<file path="src/rtl/fetch_buffer_if.sv">
// Bundle of the fetch-side PC/data signals and the decode-side valid/ready
// signals that surround the fetch buffer.
interface fetch_buffer_if #(
    parameter int XLEN  = 32,
    parameter int DEPTH = 4
);
    localparam int CW = $clog2(DEPTH + 1);

    logic [XLEN-1:0] io_pc;
    logic [XLEN-1:0] io_imem_rdata;
    logic            io_flush;
    logic            io_stall_en;
    logic            io_out_valid;
    logic            io_out_ready;
    logic [XLEN-1:0] io_out_pc;
    logic [XLEN-1:0] io_out_instr;
    logic [CW-1:0]   io_count;

    // master: fetch unit / imem / decode environment
    modport master (
        output io_pc, io_imem_rdata, io_flush, io_out_ready,
        input  io_stall_en, io_out_valid, io_out_pc, io_out_instr, io_count
    );

    // slave: the fetch buffer itself
    modport slave (
        input  io_pc, io_imem_rdata, io_flush, io_out_ready,
        output io_stall_en, io_out_valid, io_out_pc, io_out_instr, io_count
    );
endinterface

</file>
<file path="src/rtl/fetch_buffer.sv">
// Fetch buffer: tracks the single in-flight imem request, queues {pc, instr}
// pairs for decode and throttles the fetch unit with a credit-style stall.
module fetch_buffer #(
    parameter int XLEN  = 32,
    parameter int DEPTH = 4
) (
    input  logic          clock,
    input  logic          reset,
    fetch_buffer_if.slave bus
);
    localparam int CW = $clog2(DEPTH + 1);
    localparam int PW = $clog2(DEPTH);

    logic [CW-1:0]     count_reg;
    logic [PW-1:0]     rd_ptr_reg;
    logic [PW-1:0]     wr_ptr_reg;
    logic              req_vld_reg;
    logic [XLEN-1:0]   req_pc_reg;
    logic [2*XLEN-1:0] entry_q [DEPTH];

    logic [CW:0] load;
    logic        stall;
    logic        issue;
    logic        push;
    logic        pop;
    logic        out_valid;

    // Stall counts the in-flight request as already occupying a slot, so a
    // push can never land in a full FIFO.
    assign load      = (CW + 1)'(count_reg) + (CW + 1)'(req_vld_reg);
    assign stall     = reset & (load >= (CW + 1)'(DEPTH));
    assign issue     = reset & ~stall & ~bus.io_flush;
    assign push      = req_vld_reg & ~bus.io_flush;
    assign out_valid = reset & (count_reg != '0) & ~bus.io_flush;
    assign pop       = out_valid & bus.io_out_ready;

    assign bus.io_stall_en  = stall;
    assign bus.io_out_valid = out_valid;
    assign bus.io_count     = count_reg;
    assign bus.io_out_pc    = entry_q[rd_ptr_reg][2*XLEN-1:XLEN];
    assign bus.io_out_instr = entry_q[rd_ptr_reg][XLEN-1:0];

    genvar gi;
    generate
        for (gi = 0; gi < DEPTH; gi++) begin : g_entry
            logic [2*XLEN-1:0] entry_reg;

            always_ff @(posedge clock) begin
                if (push && (wr_ptr_reg == PW'(gi))) begin
                    entry_reg <= {req_pc_reg, bus.io_imem_rdata};
                end
            end

            assign entry_q[gi] = entry_reg;
        end
    endgenerate

    always_ff @(posedge clock) begin
        if (!reset) begin
            count_reg   <= '0;
            rd_ptr_reg  <= '0;
            wr_ptr_reg  <= '0;
            req_vld_reg <= 1'b0;
        end else if (bus.io_flush) begin
            // Redirect: drop queued entries and any data returning this cycle.
            count_reg   <= '0;
            rd_ptr_reg  <= '0;
            wr_ptr_reg  <= '0;
            req_vld_reg <= 1'b0;
        end else begin
            req_vld_reg <= issue;
            if (issue) begin
                req_pc_reg <= bus.io_pc;
            end
            if (push) begin
                wr_ptr_reg <= wr_ptr_reg + PW'(1);
            end
            if (pop) begin
                rd_ptr_reg <= rd_ptr_reg + PW'(1);
            end
            if (push && !pop) begin
                count_reg <= count_reg + CW'(1);
            end else if (pop && !push) begin
                count_reg <= count_reg - CW'(1);
            end
        end
    end
endmodule

</file>
<file path="src/flat_wrapper.sv">
// flat-port wrapper written by rule: the top's interface ports become plain ports
module fetch_buffer_flat 
#(
    parameter int XLEN  = 32,
    parameter int DEPTH = 4
)
  (clock, reset, bus_io_pc, bus_io_imem_rdata, bus_io_flush, bus_io_out_ready, bus_io_stall_en, bus_io_out_valid, bus_io_out_pc, bus_io_out_instr, bus_io_count);
  fetch_buffer_if #(.XLEN(XLEN), .DEPTH(DEPTH)) bus_i ();
  input  logic clock;
  input  logic reset;
  input wire logic [$bits(bus_i.io_pc)-1:0] bus_io_pc;
  input wire logic [$bits(bus_i.io_imem_rdata)-1:0] bus_io_imem_rdata;
  input wire logic [$bits(bus_i.io_flush)-1:0] bus_io_flush;
  input wire logic [$bits(bus_i.io_out_ready)-1:0] bus_io_out_ready;
  output wire logic [$bits(bus_i.io_stall_en)-1:0] bus_io_stall_en;
  output wire logic [$bits(bus_i.io_out_valid)-1:0] bus_io_out_valid;
  output wire logic [$bits(bus_i.io_out_pc)-1:0] bus_io_out_pc;
  output wire logic [$bits(bus_i.io_out_instr)-1:0] bus_io_out_instr;
  output wire logic [$bits(bus_i.io_count)-1:0] bus_io_count;
  assign bus_i.io_pc = bus_io_pc;
  assign bus_i.io_imem_rdata = bus_io_imem_rdata;
  assign bus_i.io_flush = bus_io_flush;
  assign bus_i.io_out_ready = bus_io_out_ready;
  assign bus_io_stall_en = bus_i.io_stall_en;
  assign bus_io_out_valid = bus_i.io_out_valid;
  assign bus_io_out_pc = bus_i.io_out_pc;
  assign bus_io_out_instr = bus_i.io_out_instr;
  assign bus_io_count = bus_i.io_count;
  fetch_buffer #(.XLEN(XLEN), .DEPTH(DEPTH)) u_core (.clock(clock), .reset(reset), .bus(bus_i));
endmodule
</file>
<file path="config.mk">
export PLATFORM = asap7
export DESIGN_NAME = fetch_buffer_flat
export DESIGN_NICKNAME = d
export VERILOG_FILES = /design/src/rtl/fetch_buffer_if.sv /design/src/rtl/fetch_buffer.sv /design/src/flat_wrapper.sv
export SDC_FILE = /design/constraint.sdc
export NUM_CORES = 1
export LEC_CHECK = 0
export BUFFER_PORTS_ARGS = -buffer_cell BUFx3_ASAP7_75t_R
export CAP_MARGIN = 20
export CORE_ASPECT_RATIO = 0.6
export CORE_MARGIN = 1
export CORE_UTILIZATION = 43
export CORNER = TC
export DETAILED_ROUTE_END_ITERATION = 7
export SLEW_MARGIN = 5
export SYNTH_ARGS = -nofsm -noshare
export SYNTH_HDL_FRONTEND = slang
export SYNTH_SLANG_ARGS = --single-unit
</file>
<file path="constraint.sdc">
# times in ps, capacitances in fF
create_clock -name clock -period 220 [get_ports clock]
set_input_delay 11 -clock clock [delete_from_list [all_inputs] [get_ports clock]]
set_output_delay 11 -clock clock [all_outputs]
set_load 3 [all_outputs]
</file>
== Word level (Yosys, flattened, before mapping) ==
Cells that the tools add are included.

* Output and inout port bits: 69
* Register bits after elaboration: 296

* $lt $le $gt $ge: 2
* $add $sub $neg: 5
* Equal/unequal tests: 3
* Bitwise gates (word level): 11
* Mux-type cells: 5
* Reductions and logical operators: 13

{| class="wikitable"
|+ Operators by type and width
! kind !! count
|-
| $bmux W64 S2 || 1
|-
| $mux W64 || 2
|-
| $and A1 B1 Y1 || 7
|-
| $logic_and A1 B1 Y1 || 6
|-
| $mux W3 || 2
|-
| $add A2 B1 Y2 const B || 2
|-
| $add A3 B1 Y4 || 1
|-
| $eq A2 B2 Y1 const B || 2
|-
| $ge A4 B3 Y1 const B || 1
|-
| $add A3 B1 Y3 const B || 1
|-
| $ge A3 B3 Y1 const B || 1
|-
| $not A1 Y1 || 3
|-
| $not A2 Y3 || 1
|-
| $reduce_and A3 Y1 || 1
|-
| $reduce_bool A3 Y1 || 1
|-
| $sub A3 B1 Y3 const B || 1
|-
| $eq A2 B1 Y1 const B || 1
|-
| $logic_not A1 Y1 || 2
|-
| $logic_not A2 Y1 || 1
|-
| $reduce_bool A2 Y1 || 1
|-
| $reduce_or A2 Y1 || 1
|}

== Longest topological paths before layout ==
Gate-level depths: netlist of run 1.

* Depth after elaboration: 7
* Mapped depth: 6

== Worst setup path before layout of run 1 ==
Ideal clock, no wire load.

* Path kind: flip-flop to flip-flop
* From: register u_core.req_vld_reg
* To: register u_core.req_pc_reg[21]
* Buffers on the path: 3
* Required time: 202.9 ps
* Clock period less this slack: 227.8 ps
* Cell stages (with the launch flop): 7
* Path slack: -7.8 ps
* Library setup time: 17.1 ps
* Data arrival time: 210.8 ps
* Cell sequence: DFFHQNx1 -> BUFx6f -> BUFx12f -> OA31x2 -> NAND3x2 -> BUFx6f -> AO21x2

* Cells in the longest elaborated chain, start to end: 7

{| class="wikitable"
|+ RTL lines
! what !! RTL line !! RTL
|-
| start, declared || fetch_buffer.sv:17 || <nowiki>logic req_vld_reg;</nowiki>
|-
| start signal, assigned || fetch_buffer.sv:71 || <nowiki>req_vld_reg <= issue;</nowiki>
|-
| $add A3 B1 Y4 || fetch_buffer.sv:30 || <nowiki>assign load = (CW + 1)'(count_reg) + (CW + 1)'(req_vld_reg);</nowiki>
|-
| $ge A4 B3 Y1 || fetch_buffer.sv:31 || <nowiki>assign stall = reset & (load >= (CW + 1)'(DEPTH));</nowiki>
|-
| $and A1 B1 Y1 || fetch_buffer.sv:31 ||
|-
| $not A1 Y1 || fetch_buffer.sv:32 || <nowiki>assign issue = reset & ~stall & ~bus.io_flush;</nowiki>
|-
| $and A1 B1 Y1 (2 in series) || fetch_buffer.sv:32 ||
|-
| $reduce_and A3 Y1 (no line) || n/a ||
|-
| end signal, assigned || fetch_buffer.sv:73 || <nowiki>req_pc_reg <= bus.io_pc;</nowiki>
|-
| end, declared || fetch_buffer.sv:18 || <nowiki>logic [XLEN-1:0] req_pc_reg;</nowiki>
|}

Every way passes these cells.
A chain may end at the register's enable or synchronous reset.

== Final worst setup path of run 1 ==
* From: register u_core.rd_ptr_reg[0]
* To: output port bus_io_out_pc[12]

* Cells in the longest elaborated chain, start to end: 4

{| class="wikitable"
|+ RTL lines
! what !! RTL line !! RTL
|-
| start, declared || fetch_buffer.sv:15 || <nowiki>logic [PW-1:0] rd_ptr_reg;</nowiki>
|-
| start signal, assigned || fetch_buffer.sv:79 || <nowiki>rd_ptr_reg <= rd_ptr_reg + PW'(1);</nowiki>
|-
| $not A2 Y3 (implied by the code) || fetch_buffer.sv:40 || <nowiki>assign bus.io_out_pc = entry_q[rd_ptr_reg][2*XLEN-1:XLEN];</nowiki>
|-
| $bmux W64 S2 || fetch_buffer.sv:40 ||
|-
| $mux W64 (implied by the code) (2 in series) || fetch_buffer.sv:40 ||
|-
| end, declared || flat_wrapper.sv:17 || <nowiki>output wire logic [$bits(bus_i.io_out_pc)-1:0] bus_io_out_pc;</nowiki>
|}

Every way passes these cells. The select of a mux whose other input is x is not followed.

==> results.toml, run 1 <==
[outcome]
status = "finished with violations"
violations = "setup timing"

[cells_and_area]
final_cells = 2178
multiInputGateArea_um2 = 94.2
largest_register_ffs = 256
area_growth_pct = 33.0
drive_gt1_share_pct = 41.8
fillers = 2254
seq_area_um2 = 86.4
num_antenna_cells = 0
nets = 2083

[critical_path]
r2r-start = "u_core.wr_ptr_reg[0]"
crit_path_end_kind = "output pin"
critPathKind = "reg2out"
timing.critical_path.from = "u_core.rd_ptr_reg[0]"
cp_max_fo = 21
critPathLaunchType = "register"
critPathRequiredTime_ps = 209
worstPathArrival_ps = 320

[clock_tree]
clkTransAtPathRegs_ps = 19
cts_tree = "built"
clock_sinks = 296
clock_latency_ps = 87
h-tree-depth = 1
cts_buffers = 17
cts_buffer_depth = 3
ctsRootBufferMaster = "BUFx8"

[timing]
fin_skew_ps = 8.83
fin_setup_tns_ps = -13100
hold_viol_final = 0
setup_slack_ps = -111
slew_viol_final = 0
tightest_slew_ps = 96.2
relSlewSlack_pct = 69.9
timing.fmax_mhz = 3020
fin_crit_ps = 331
rsz0062_at_grt = "true"
setup_viol = 360
fin_crit_sh_pct = 151

[route]
routed_wl_um = 5630
via_count = 16400
first_iter_violations = 280
viasPerCell = 7.54
drtPass1Iterations = 4
routedWlPerCell_um = 2.59
drc = 0
ant_nets = 0

[placement]
portBuffers = 136
gp_congestion = 0.545
dpl.hpwl_um = 3090
post-place-cells = 1822
place_ws_ps = -21.5

[synthesis]
synth_top_area_share_pct = 43.5
syn_nets = 1652
synth-xor-area-share_pct = 0.0808
synth_area_leaders = "DFFHQNx1, AO21x1, AND3x1"
synth_top_cell_by_area = "DFFHQNx1"
synth_warnings = 1
netlist_top_cells_count = "DFFHQNx1, AO21x1, INVx1, AND3x1, BUFx2"
ys.flop_type = "DFFHQNx1"
ys_types = 30
synth_comb_area_leader = "compound AO/OA/AOI/OAI gates"
synth_seq_area_share_pct = 43.5
synth.ff_latch_count = 296
synthArstFlopShare_pct = 0
synth_compound_area_share_pct = 25.3
synth-simple-area-share_pct = 20.6
syn_inst = 1584
syn_area_per_cell_um2 = 0.125
yosys.cell_count.top_type = "DFFHQNx1"
synth-adder-area-share_pct = 0
syn-cell-area_um2 = 199

[die]
die_area_um2 = 555
die_h_um = 18.6
ios = 137
design.core.area_um2 = 456
initial_core_util_pct = 43.5
fp-row-count = 61
die_x_um = 29.7

[power_and_ir_drop]
pwr_density_cell_nw_per_um2 = 14300
p_leak_nw = 323
ir_drop_v = 0.00679
total_power_mw = 3.78

[grt]
grt_pass1_vias = 14200
grt_pass1_wl_um = 7730
grt_max_degree = 49
gr-total-overflow = 0
grt_usage_pct = 10.9

[hold_path]
hp-start = "bus_io_imem_rdata[1]"
hold_class = "in2reg"

[run]
drv_cap = 0
## layout by cell type, fill, tap and decap left out, types with 2 or more instances in the layout
cell | synthesis | routed
DFFHQNx3 | 0 | 3
AO21x2 | 29 | 30
BUFx10 | 0 | 2
AND3x1 | 134 | 133
AND4x1 | 94 | 94
NAND2x2 | 0 | 2
OR4x1 | 4 | 2
NAND2x1 | 67 | 65
BUFx4 | 0 | 3
INVx3 | 0 | 4
NOR3x2 | 0 | 2
OR3x1 | 4 | 4
DFFHQNx1 | 296 | 292
OA211x2 | 66 | 66
AND2x2 | 35 | 3
INVx2 | 1 | 5
BUFx4f | 0 | 10
AND4x2 | 3 | 3
BUFx6f | 13 | 89
NAND3x2 | 1 | 2
AND2x4 | 0 | 32
BUFx2 | 116 | 227
OA21x2 | 34 | 34
BUFx16f | 0 | 15
BUFx3 | 15 | 164
OR4x2 | 0 | 2
OR2x2 | 66 | 66
AO31x2 | 2 | 2
NOR2x1 | 34 | 33
BUFx8 | 0 | 3
AOI21x1 | 97 | 97
INVx1 | 202 | 195
AO21x1 | 228 | 227
BUFx12f | 1 | 68
OAI21x1 | 35 | 35
## stage by stage
| step | instance area, um2 | hold slack, ps | utilization [%] |
|---|---|---|---|
| after global routing | 264 | 0.0613 | 57.9 |
| final | 264 | 2.60 | 57.9 |
| after detailed placement | 215 | 38.3 | 47.0 |
| after floorplan | 199 | 19.2 | - |
| after CTS | 246 | 0.00773 | 53.9 |
| after global placement | 215 | 38.1 | 47.0 |
## cell type report
cell class / count / area share (%)
clock buffers: 26 / 2.40
clock inverters: 3 / 0.221
inverters: 203 / 3.43
multi-input cells: 941 / 35.7
flip-flops and latches: 296 / 32.7
well taps: 153 / 1.69
repair buffers: 556 / 23.9
## critical path, cell delays in order, from the launching register on
cell      delay [ps]
DFFHQNx3          73
BUFx6f            30
BUFx12f           25
NAND2x1           12
OA211x2           35
AO21x1            24
BUFx3             22
## worst paths after layout
| kind | endpoint | slack (ps) | cells after the start |
|---|---|---|---|
| worst max-delay path | bus_io_out_pc[12] | -111 | 6 |
| worst min-delay path | u_core.g_entry[3].entry_reg[1] | 3 | 5 |
| worst max register to register | u_core.g_entry[0].entry_reg[36] | -46 | 8 |
| worst min register to register | u_core.g_entry[1].entry_reg[50] | 51 | 1 |
## kinds of logic (layout without fill, tap and decap cells)
family / Yosys count / in the layout
AOI/OAI and AO/OA: 493 / 493
and+or+nand+nor: 446 / 447
xor gates and xnor gates: 1 / 1
buffers and inverters: 348 / 788
DFF: 296 / 296
## power by group
part | leakage (nW) | internal [mW] | switching (mW)
Clock | 10.2 | 0.608 | 0.580
Sequential | 66.0 | 1.81 | 0.103
Combinational | 247 | 0.376 | 0.301
Total | 323 | 2.79 | 0.984
## timing repair
| item | 4_1_cts | 5_1_grt |
|---|---|---|
| endpoints found under the setup margin | 306 | 362 |
| hold buffers | 219 | 5 |
| setup buffers | 22 | 38 |
| gates cloned | 15 | 43 |
| pin swaps | 9 | 45 |
| resized for setup | 95 | 247 |
| endpoints found under the hold margin | 166 | 5 |
## metal layers
layer  global-route usage (%)  wire length (um)
M2                       28.5              2410
M3                       20.4              2440
M4                       2.55               628
M5                       1.89               159
M6                          0                 0
M7                          0                 0
(Power assumes the default switching activity.)
==> run 2, diff against run 1 <==
BUFFER_PORTS_ARGS = -buffer_cell BUFx2_ASAP7_75t_R   (was -buffer_cell BUFx3_ASAP7_75t_R)
CAP_MARGIN = not set   (was 20)
CTS_CLUSTER_SIZE = 24   (was not set)
==> run 2 against run 1 <==
Compared with the run above:
- the flow still finishes with violations (setup timing)
- sequential cell count stayed put
- worst hold slack worse by 1.2 ps
- die area did not move
- via count is 0.68% lower
- non-clock buffer count shrank 21
- wire length down 2.8%
- cell count shrank 1.2%
- core utilization down 1.7 points
- global-route usage is essentially flat
- combinational power down 4.9%
- clock-buffer cell count shrank 1
- critical endpoint is now bus_io_out_instr[3]
==> results.toml, run 2 (synthesis results as in run 1) <==
[outcome]
status = "finished with violations"
violations = "setup timing"

[critical_path]
crit_path_end_kind = "output pin"
r2r-start = "u_core.req_vld_reg"
critPathKind = "reg2out"
cp_max_fo = 16
worstPathArrival_ps = 318
critPathLaunchType = "register"
timing.critical_path.from = "u_core.rd_ptr_reg[0]"
critPathRequiredTime_ps = 209

[placement]
portBuffers = 136
post-place-cells = 1824
place_ws_ps = -27.4
dpl.hpwl_um = 3080
gp_congestion = 0.547

[clock_tree]
ctsRootBufferMaster = "BUFx8"
cts_buffers = 16
clkTransAtPathRegs_ps = 19
h-tree-depth = 1
cts_tree = "built"
clock_sinks = 296
clock_latency_ps = 89
cts_buffer_depth = 3

[timing]
fin_setup_tns_ps = -13762
fin_crit_ps = 329
hold_viol_final = 0
setup_slack_ps = -109
rsz0062_at_grt = "true"
setup_viol = 361
timing.fmax_mhz = 3040
fin_skew_ps = 9.05
slew_viol_final = 0
fin_crit_sh_pct = 149
holdWs_ps = 1.42
relSlewSlack_pct = 71.1
tightest_slew_ps = 92.4

[die]
initial_core_util_pct = 43.5
die_h_um = 18.6
ios = 137
design.core.area_um2 = 456
die_area_um2 = 555
die_x_um = 29.7
fp-row-count = 61

[run]
drv_cap = 0

[route]
routed_wl_um = 5470
first_iter_violations = 362
drtPass1Iterations = 4
ant_nets = 0
via_count = 16300
drc = 0
routedWlPerCell_um = 2.54
viasPerCell = 7.58

[grt]
grt_max_degree = 62
grt_pass1_wl_um = 7700
grt_pass1_vias = 14300
gr-total-overflow = 0
grt_usage_pct = 10.8

[cells_and_area]
num_antenna_cells = 0
final_cells = 2152
layout_common_cells = "BUFx2, DFFHQNx1, AO21x1, INVx1, AND3x1"
drive_gt1_share_pct = 41.1
largest_register_ffs = 256
area_growth_pct = 29.0
nets = 2060
layout_commonest_cell = "BUFx2"

[power_and_ir_drop]
total_power_mw = 3.68
p_leak_nw = 303
ir_drop_v = 0.00729
pwr_density_cell_nw_per_um2 = 14300

[hold_path]
hp-start = "bus_io_imem_rdata[14]"
hold_class = "in2reg"
==> run 2: cell types whose count changed in the layout (fill, tap and decap cells not counted), moves of 3 or more <==
cell     before  now
BUFx3       164   71
BUFx6f       89   82
BUFx2       227  325
NAND2x1      65   61
BUFx4f       10    6
INVx3         4    1
BUFx12f      68   50
NAND2x2       2    6
==> run 2: worst max-delay path: stages, from the launching register on <==
cell      delay, ps
DFFHQNx3         75
BUFx12f          28
BUFx6f           29
NAND2x1          10
OA211x2          35
AO21x1           25
BUFx2            25
==> run 2: final timing paths <==
path                                                         to  slack, ps  cells past startpoint
worst min register to register  u_core.g_entry[1].entry_reg[36]         52                      1
worst min-delay path            u_core.g_entry[3].entry_reg[14]          1                      5
worst max register to register   u_core.g_entry[3].entry_reg[6]        -45                      7
worst max-delay path                        bus_io_out_instr[3]       -109                      6
==> run 2: final cells by class <==
cell class / count / area (um2)
fill: 2347 / 200
inverter: 203 / 9.03
sequential: 296 / 86.4
tap: 153 / 4.46
multi-input combinational: 940 / 94.2
timing repair buffer: 535 / 56.1
clock buffer: 25 / 6.08
==> run 2: what timing repair did <==
item / in CTS / in global routing
gates resized for setup: 131 / 161
gates cloned: 14 / 26
hold endpoints to repair: 166 / 5
setup buffers: 19 / 43
pin swaps: 25 / 54
setup endpoints to repair: 350 / 365
hold buffers: 206 / 5
==> run 2: through the flow <==
| stage | util (%) | instance area [um2] |
|---|---|---|
| finish | 56.2 | 256 |
| global route | 56.2 | 256 |
| CTS | 53.2 | 243 |
| detailed placement | 46.6 | 213 |
| global placement | 46.6 | 213 |
| floorplan | - | 199 |
==> run 2: power by group <==
group	internal (mW)	total, mW	switching, mW
clock network	0.571	1.12	0.551
logic	0.348	0.644	0.296
registers	1.81	1.91	0.103
total	2.73	3.68	0.950
==> run 2: routing by layer <==
metal	track usage [%]	up-vias	wire (um)
M6	0	0	0
M2	28.5	8993	2350
M3	20.7	1042	2420
M1	-	6131	-
M4	2.05	145	566
M5	1.68	0	141
M7	0	-	0
==> run 3, diff against run 2 <==
PLACE_DENSITY = 0.66   (was not set)
==> run 3 against run 2 <==
Compared with the run above:
- worst setup slack gained 0.93 ps
- design area shrank 0.26%
- first-iteration DRC count shrank 13%
- global-route usage grew 0.75 points
- worst hold slack gained 2.0 ps
- clock power is essentially flat
- wire length grew 2.0%
- cell count grew 0.23%
- critical path depth is the same
- core utilization shrank 0.14 points
- the flow still finishes with violations (setup timing)
- critical path type unchanged
- fmax grew 0.28%
==> results.toml, run 3 (synthesis results as in run 1) <==
[die]
design.core.area_um2 = 456
die_x_um = 29.7
fp-row-count = 61
die_h_um = 18.6
ios = 137
die_area_um2 = 555
initial_core_util_pct = 43.5

[critical_path]
critPathLaunchType = "register"
reg2reg_depth = 9
cp_max_fo = 16
crit_path_end_kind = "output pin"
worstPathArrival_ps = 317
critPathKind = "reg2out"
critPathRequiredTime_ps = 209

[route]
drc = 0
routed_wl_um = 5580
ant_nets = 0
routedWlPerCell_um = 2.59
drtPass1Iterations = 4
first_iter_violations = 316
viasPerCell = 7.70
via_count = 16600

[cells_and_area]
largest_register_ffs = 256
layout_commonest_cell = "BUFx2"
area_growth_pct = 28.7
nets = 2064
drive_gt1_share_pct = 41.1
layout_common_cells = "BUFx2, DFFHQNx1, AO21x1, INVx1, AND3x1"
final_cell_area_um2 = 256
num_antenna_cells = 0
fillers = 2295

[power_and_ir_drop]
p_leak_nw = 300
pwr_density_cell_nw_per_um2 = 14200
total_power_mw = 3.63
ir_drop_v = 0.00622

[hold_path]
hold_class = "in2reg"
hold_path_depth = 5

[clock_tree]
cts_buffers = 16
clkTransAtPathRegs_ps = 19
ctsRootBufferMaster = "BUFx8"
h-tree-depth = 1
cts_tree = "built"
cts_buffer_depth = 3
clock_sinks = 296
clock_latency_ps = 87

[grt]
grt_max_degree = 51
grt_usage_pct = 11.6
grt_pass1_vias = 14700
grt_pass1_wl_um = 8130
gr-total-overflow = 0

[timing]
fin_crit_sh_pct = 149
setup_slack_ps = -108
holdWs_ps = 3.42
hold_viol_final = 0
timing.fmax_mhz = 3050
fin_crit_ps = 328
relSlewSlack_pct = 68.8
fin_setup_tns_ps = -16377
slew_viol_final = 0
setup_viol = 364
rsz0062_at_grt = "true"
fin_skew_ps = 7.69
tightest_slew_ps = 99.8

[placement]
portBuffers = 136
gp_congestion = 0.552
dpl.hpwl_um = 3060
place_area_um2 = 212
place_ws_ps = -18.1

[outcome]
violations = "setup timing"
status = "finished with violations"

[run]
drv_cap = 0
[run 3: final cells by class]
type	count	area (um2)	share of cell area, %
sequential	296	86.4	33.8
timing repair buffer	536	55.9	21.9
tap	153	4.46	1.75
inverter	203	9.07	3.55
clock buffer	25	5.77	2.26
clock inverter	1	0.0729	0.0285
multi-input combinational	943	93.9	36.7
[run 3: per-layer routing]
metal	global-route usage [%]	routed length, um	vias to the layer above
M2	29.3	2260	9096
M5	1.74	148	0
M4	2.80	648	169
M3	22.7	2530	1199
M6	0	0	0
M7	0	0	-
M1	-	-	6143
[run 3: stage by stage]
| step | instances | util, % |
|---|---|---|
| floorplan | 1584 | - |
| global placement | 1819 | 46.4 |
| detailed placement | 1819 | 46.4 |
| CTS | 2140 | 55.1 |
| global route | 2157 | 56.0 |
| finish | 2157 | 56.0 |
[run 3: power by group]
group	leakage [nW]	internal (mW)	switching (mW)
clock	8.77	0.537	0.554
combinational	225	0.337	0.294
sequential	66.0	1.81	0.104
[run 3: final timing paths]
check	start	slack (ps)	endpoint
setup / recovery	u_core.rd_ptr_reg[0]	-108	bus_io_out_pc[27]
hold / removal	bus_io_imem_rdata[31]	3	u_core.g_entry[3].entry_reg[31]
setup reg to reg	u_core.req_vld_reg	-47	u_core.g_entry[2].entry_reg[9]
hold reg to reg	u_core.g_entry[1].entry_reg[50]	51	u_core.g_entry[1].entry_reg[50]
[run 3: timing repair]
| item | CTS | global route |
|---|---|---|
| hold buffers | 215 | 5 |
| cloned | 40 | 13 |
| setup buffers | 42 | 11 |
| setup endpoints to repair | 330 | 365 |
| pin swaps | 37 | 29 |
| endpoints found under the hold margin | 165 | 5 |
| resized for setup | 220 | 80 |
[run 3: critical path, cell delays in order (launching register included)]
cell,delay [ps]
DFFHQNx3,70
BUFx6f,29
BUFx6f,29
NAND2x1,11
OA211x2,35
AO21x1,25
BUFx2,25
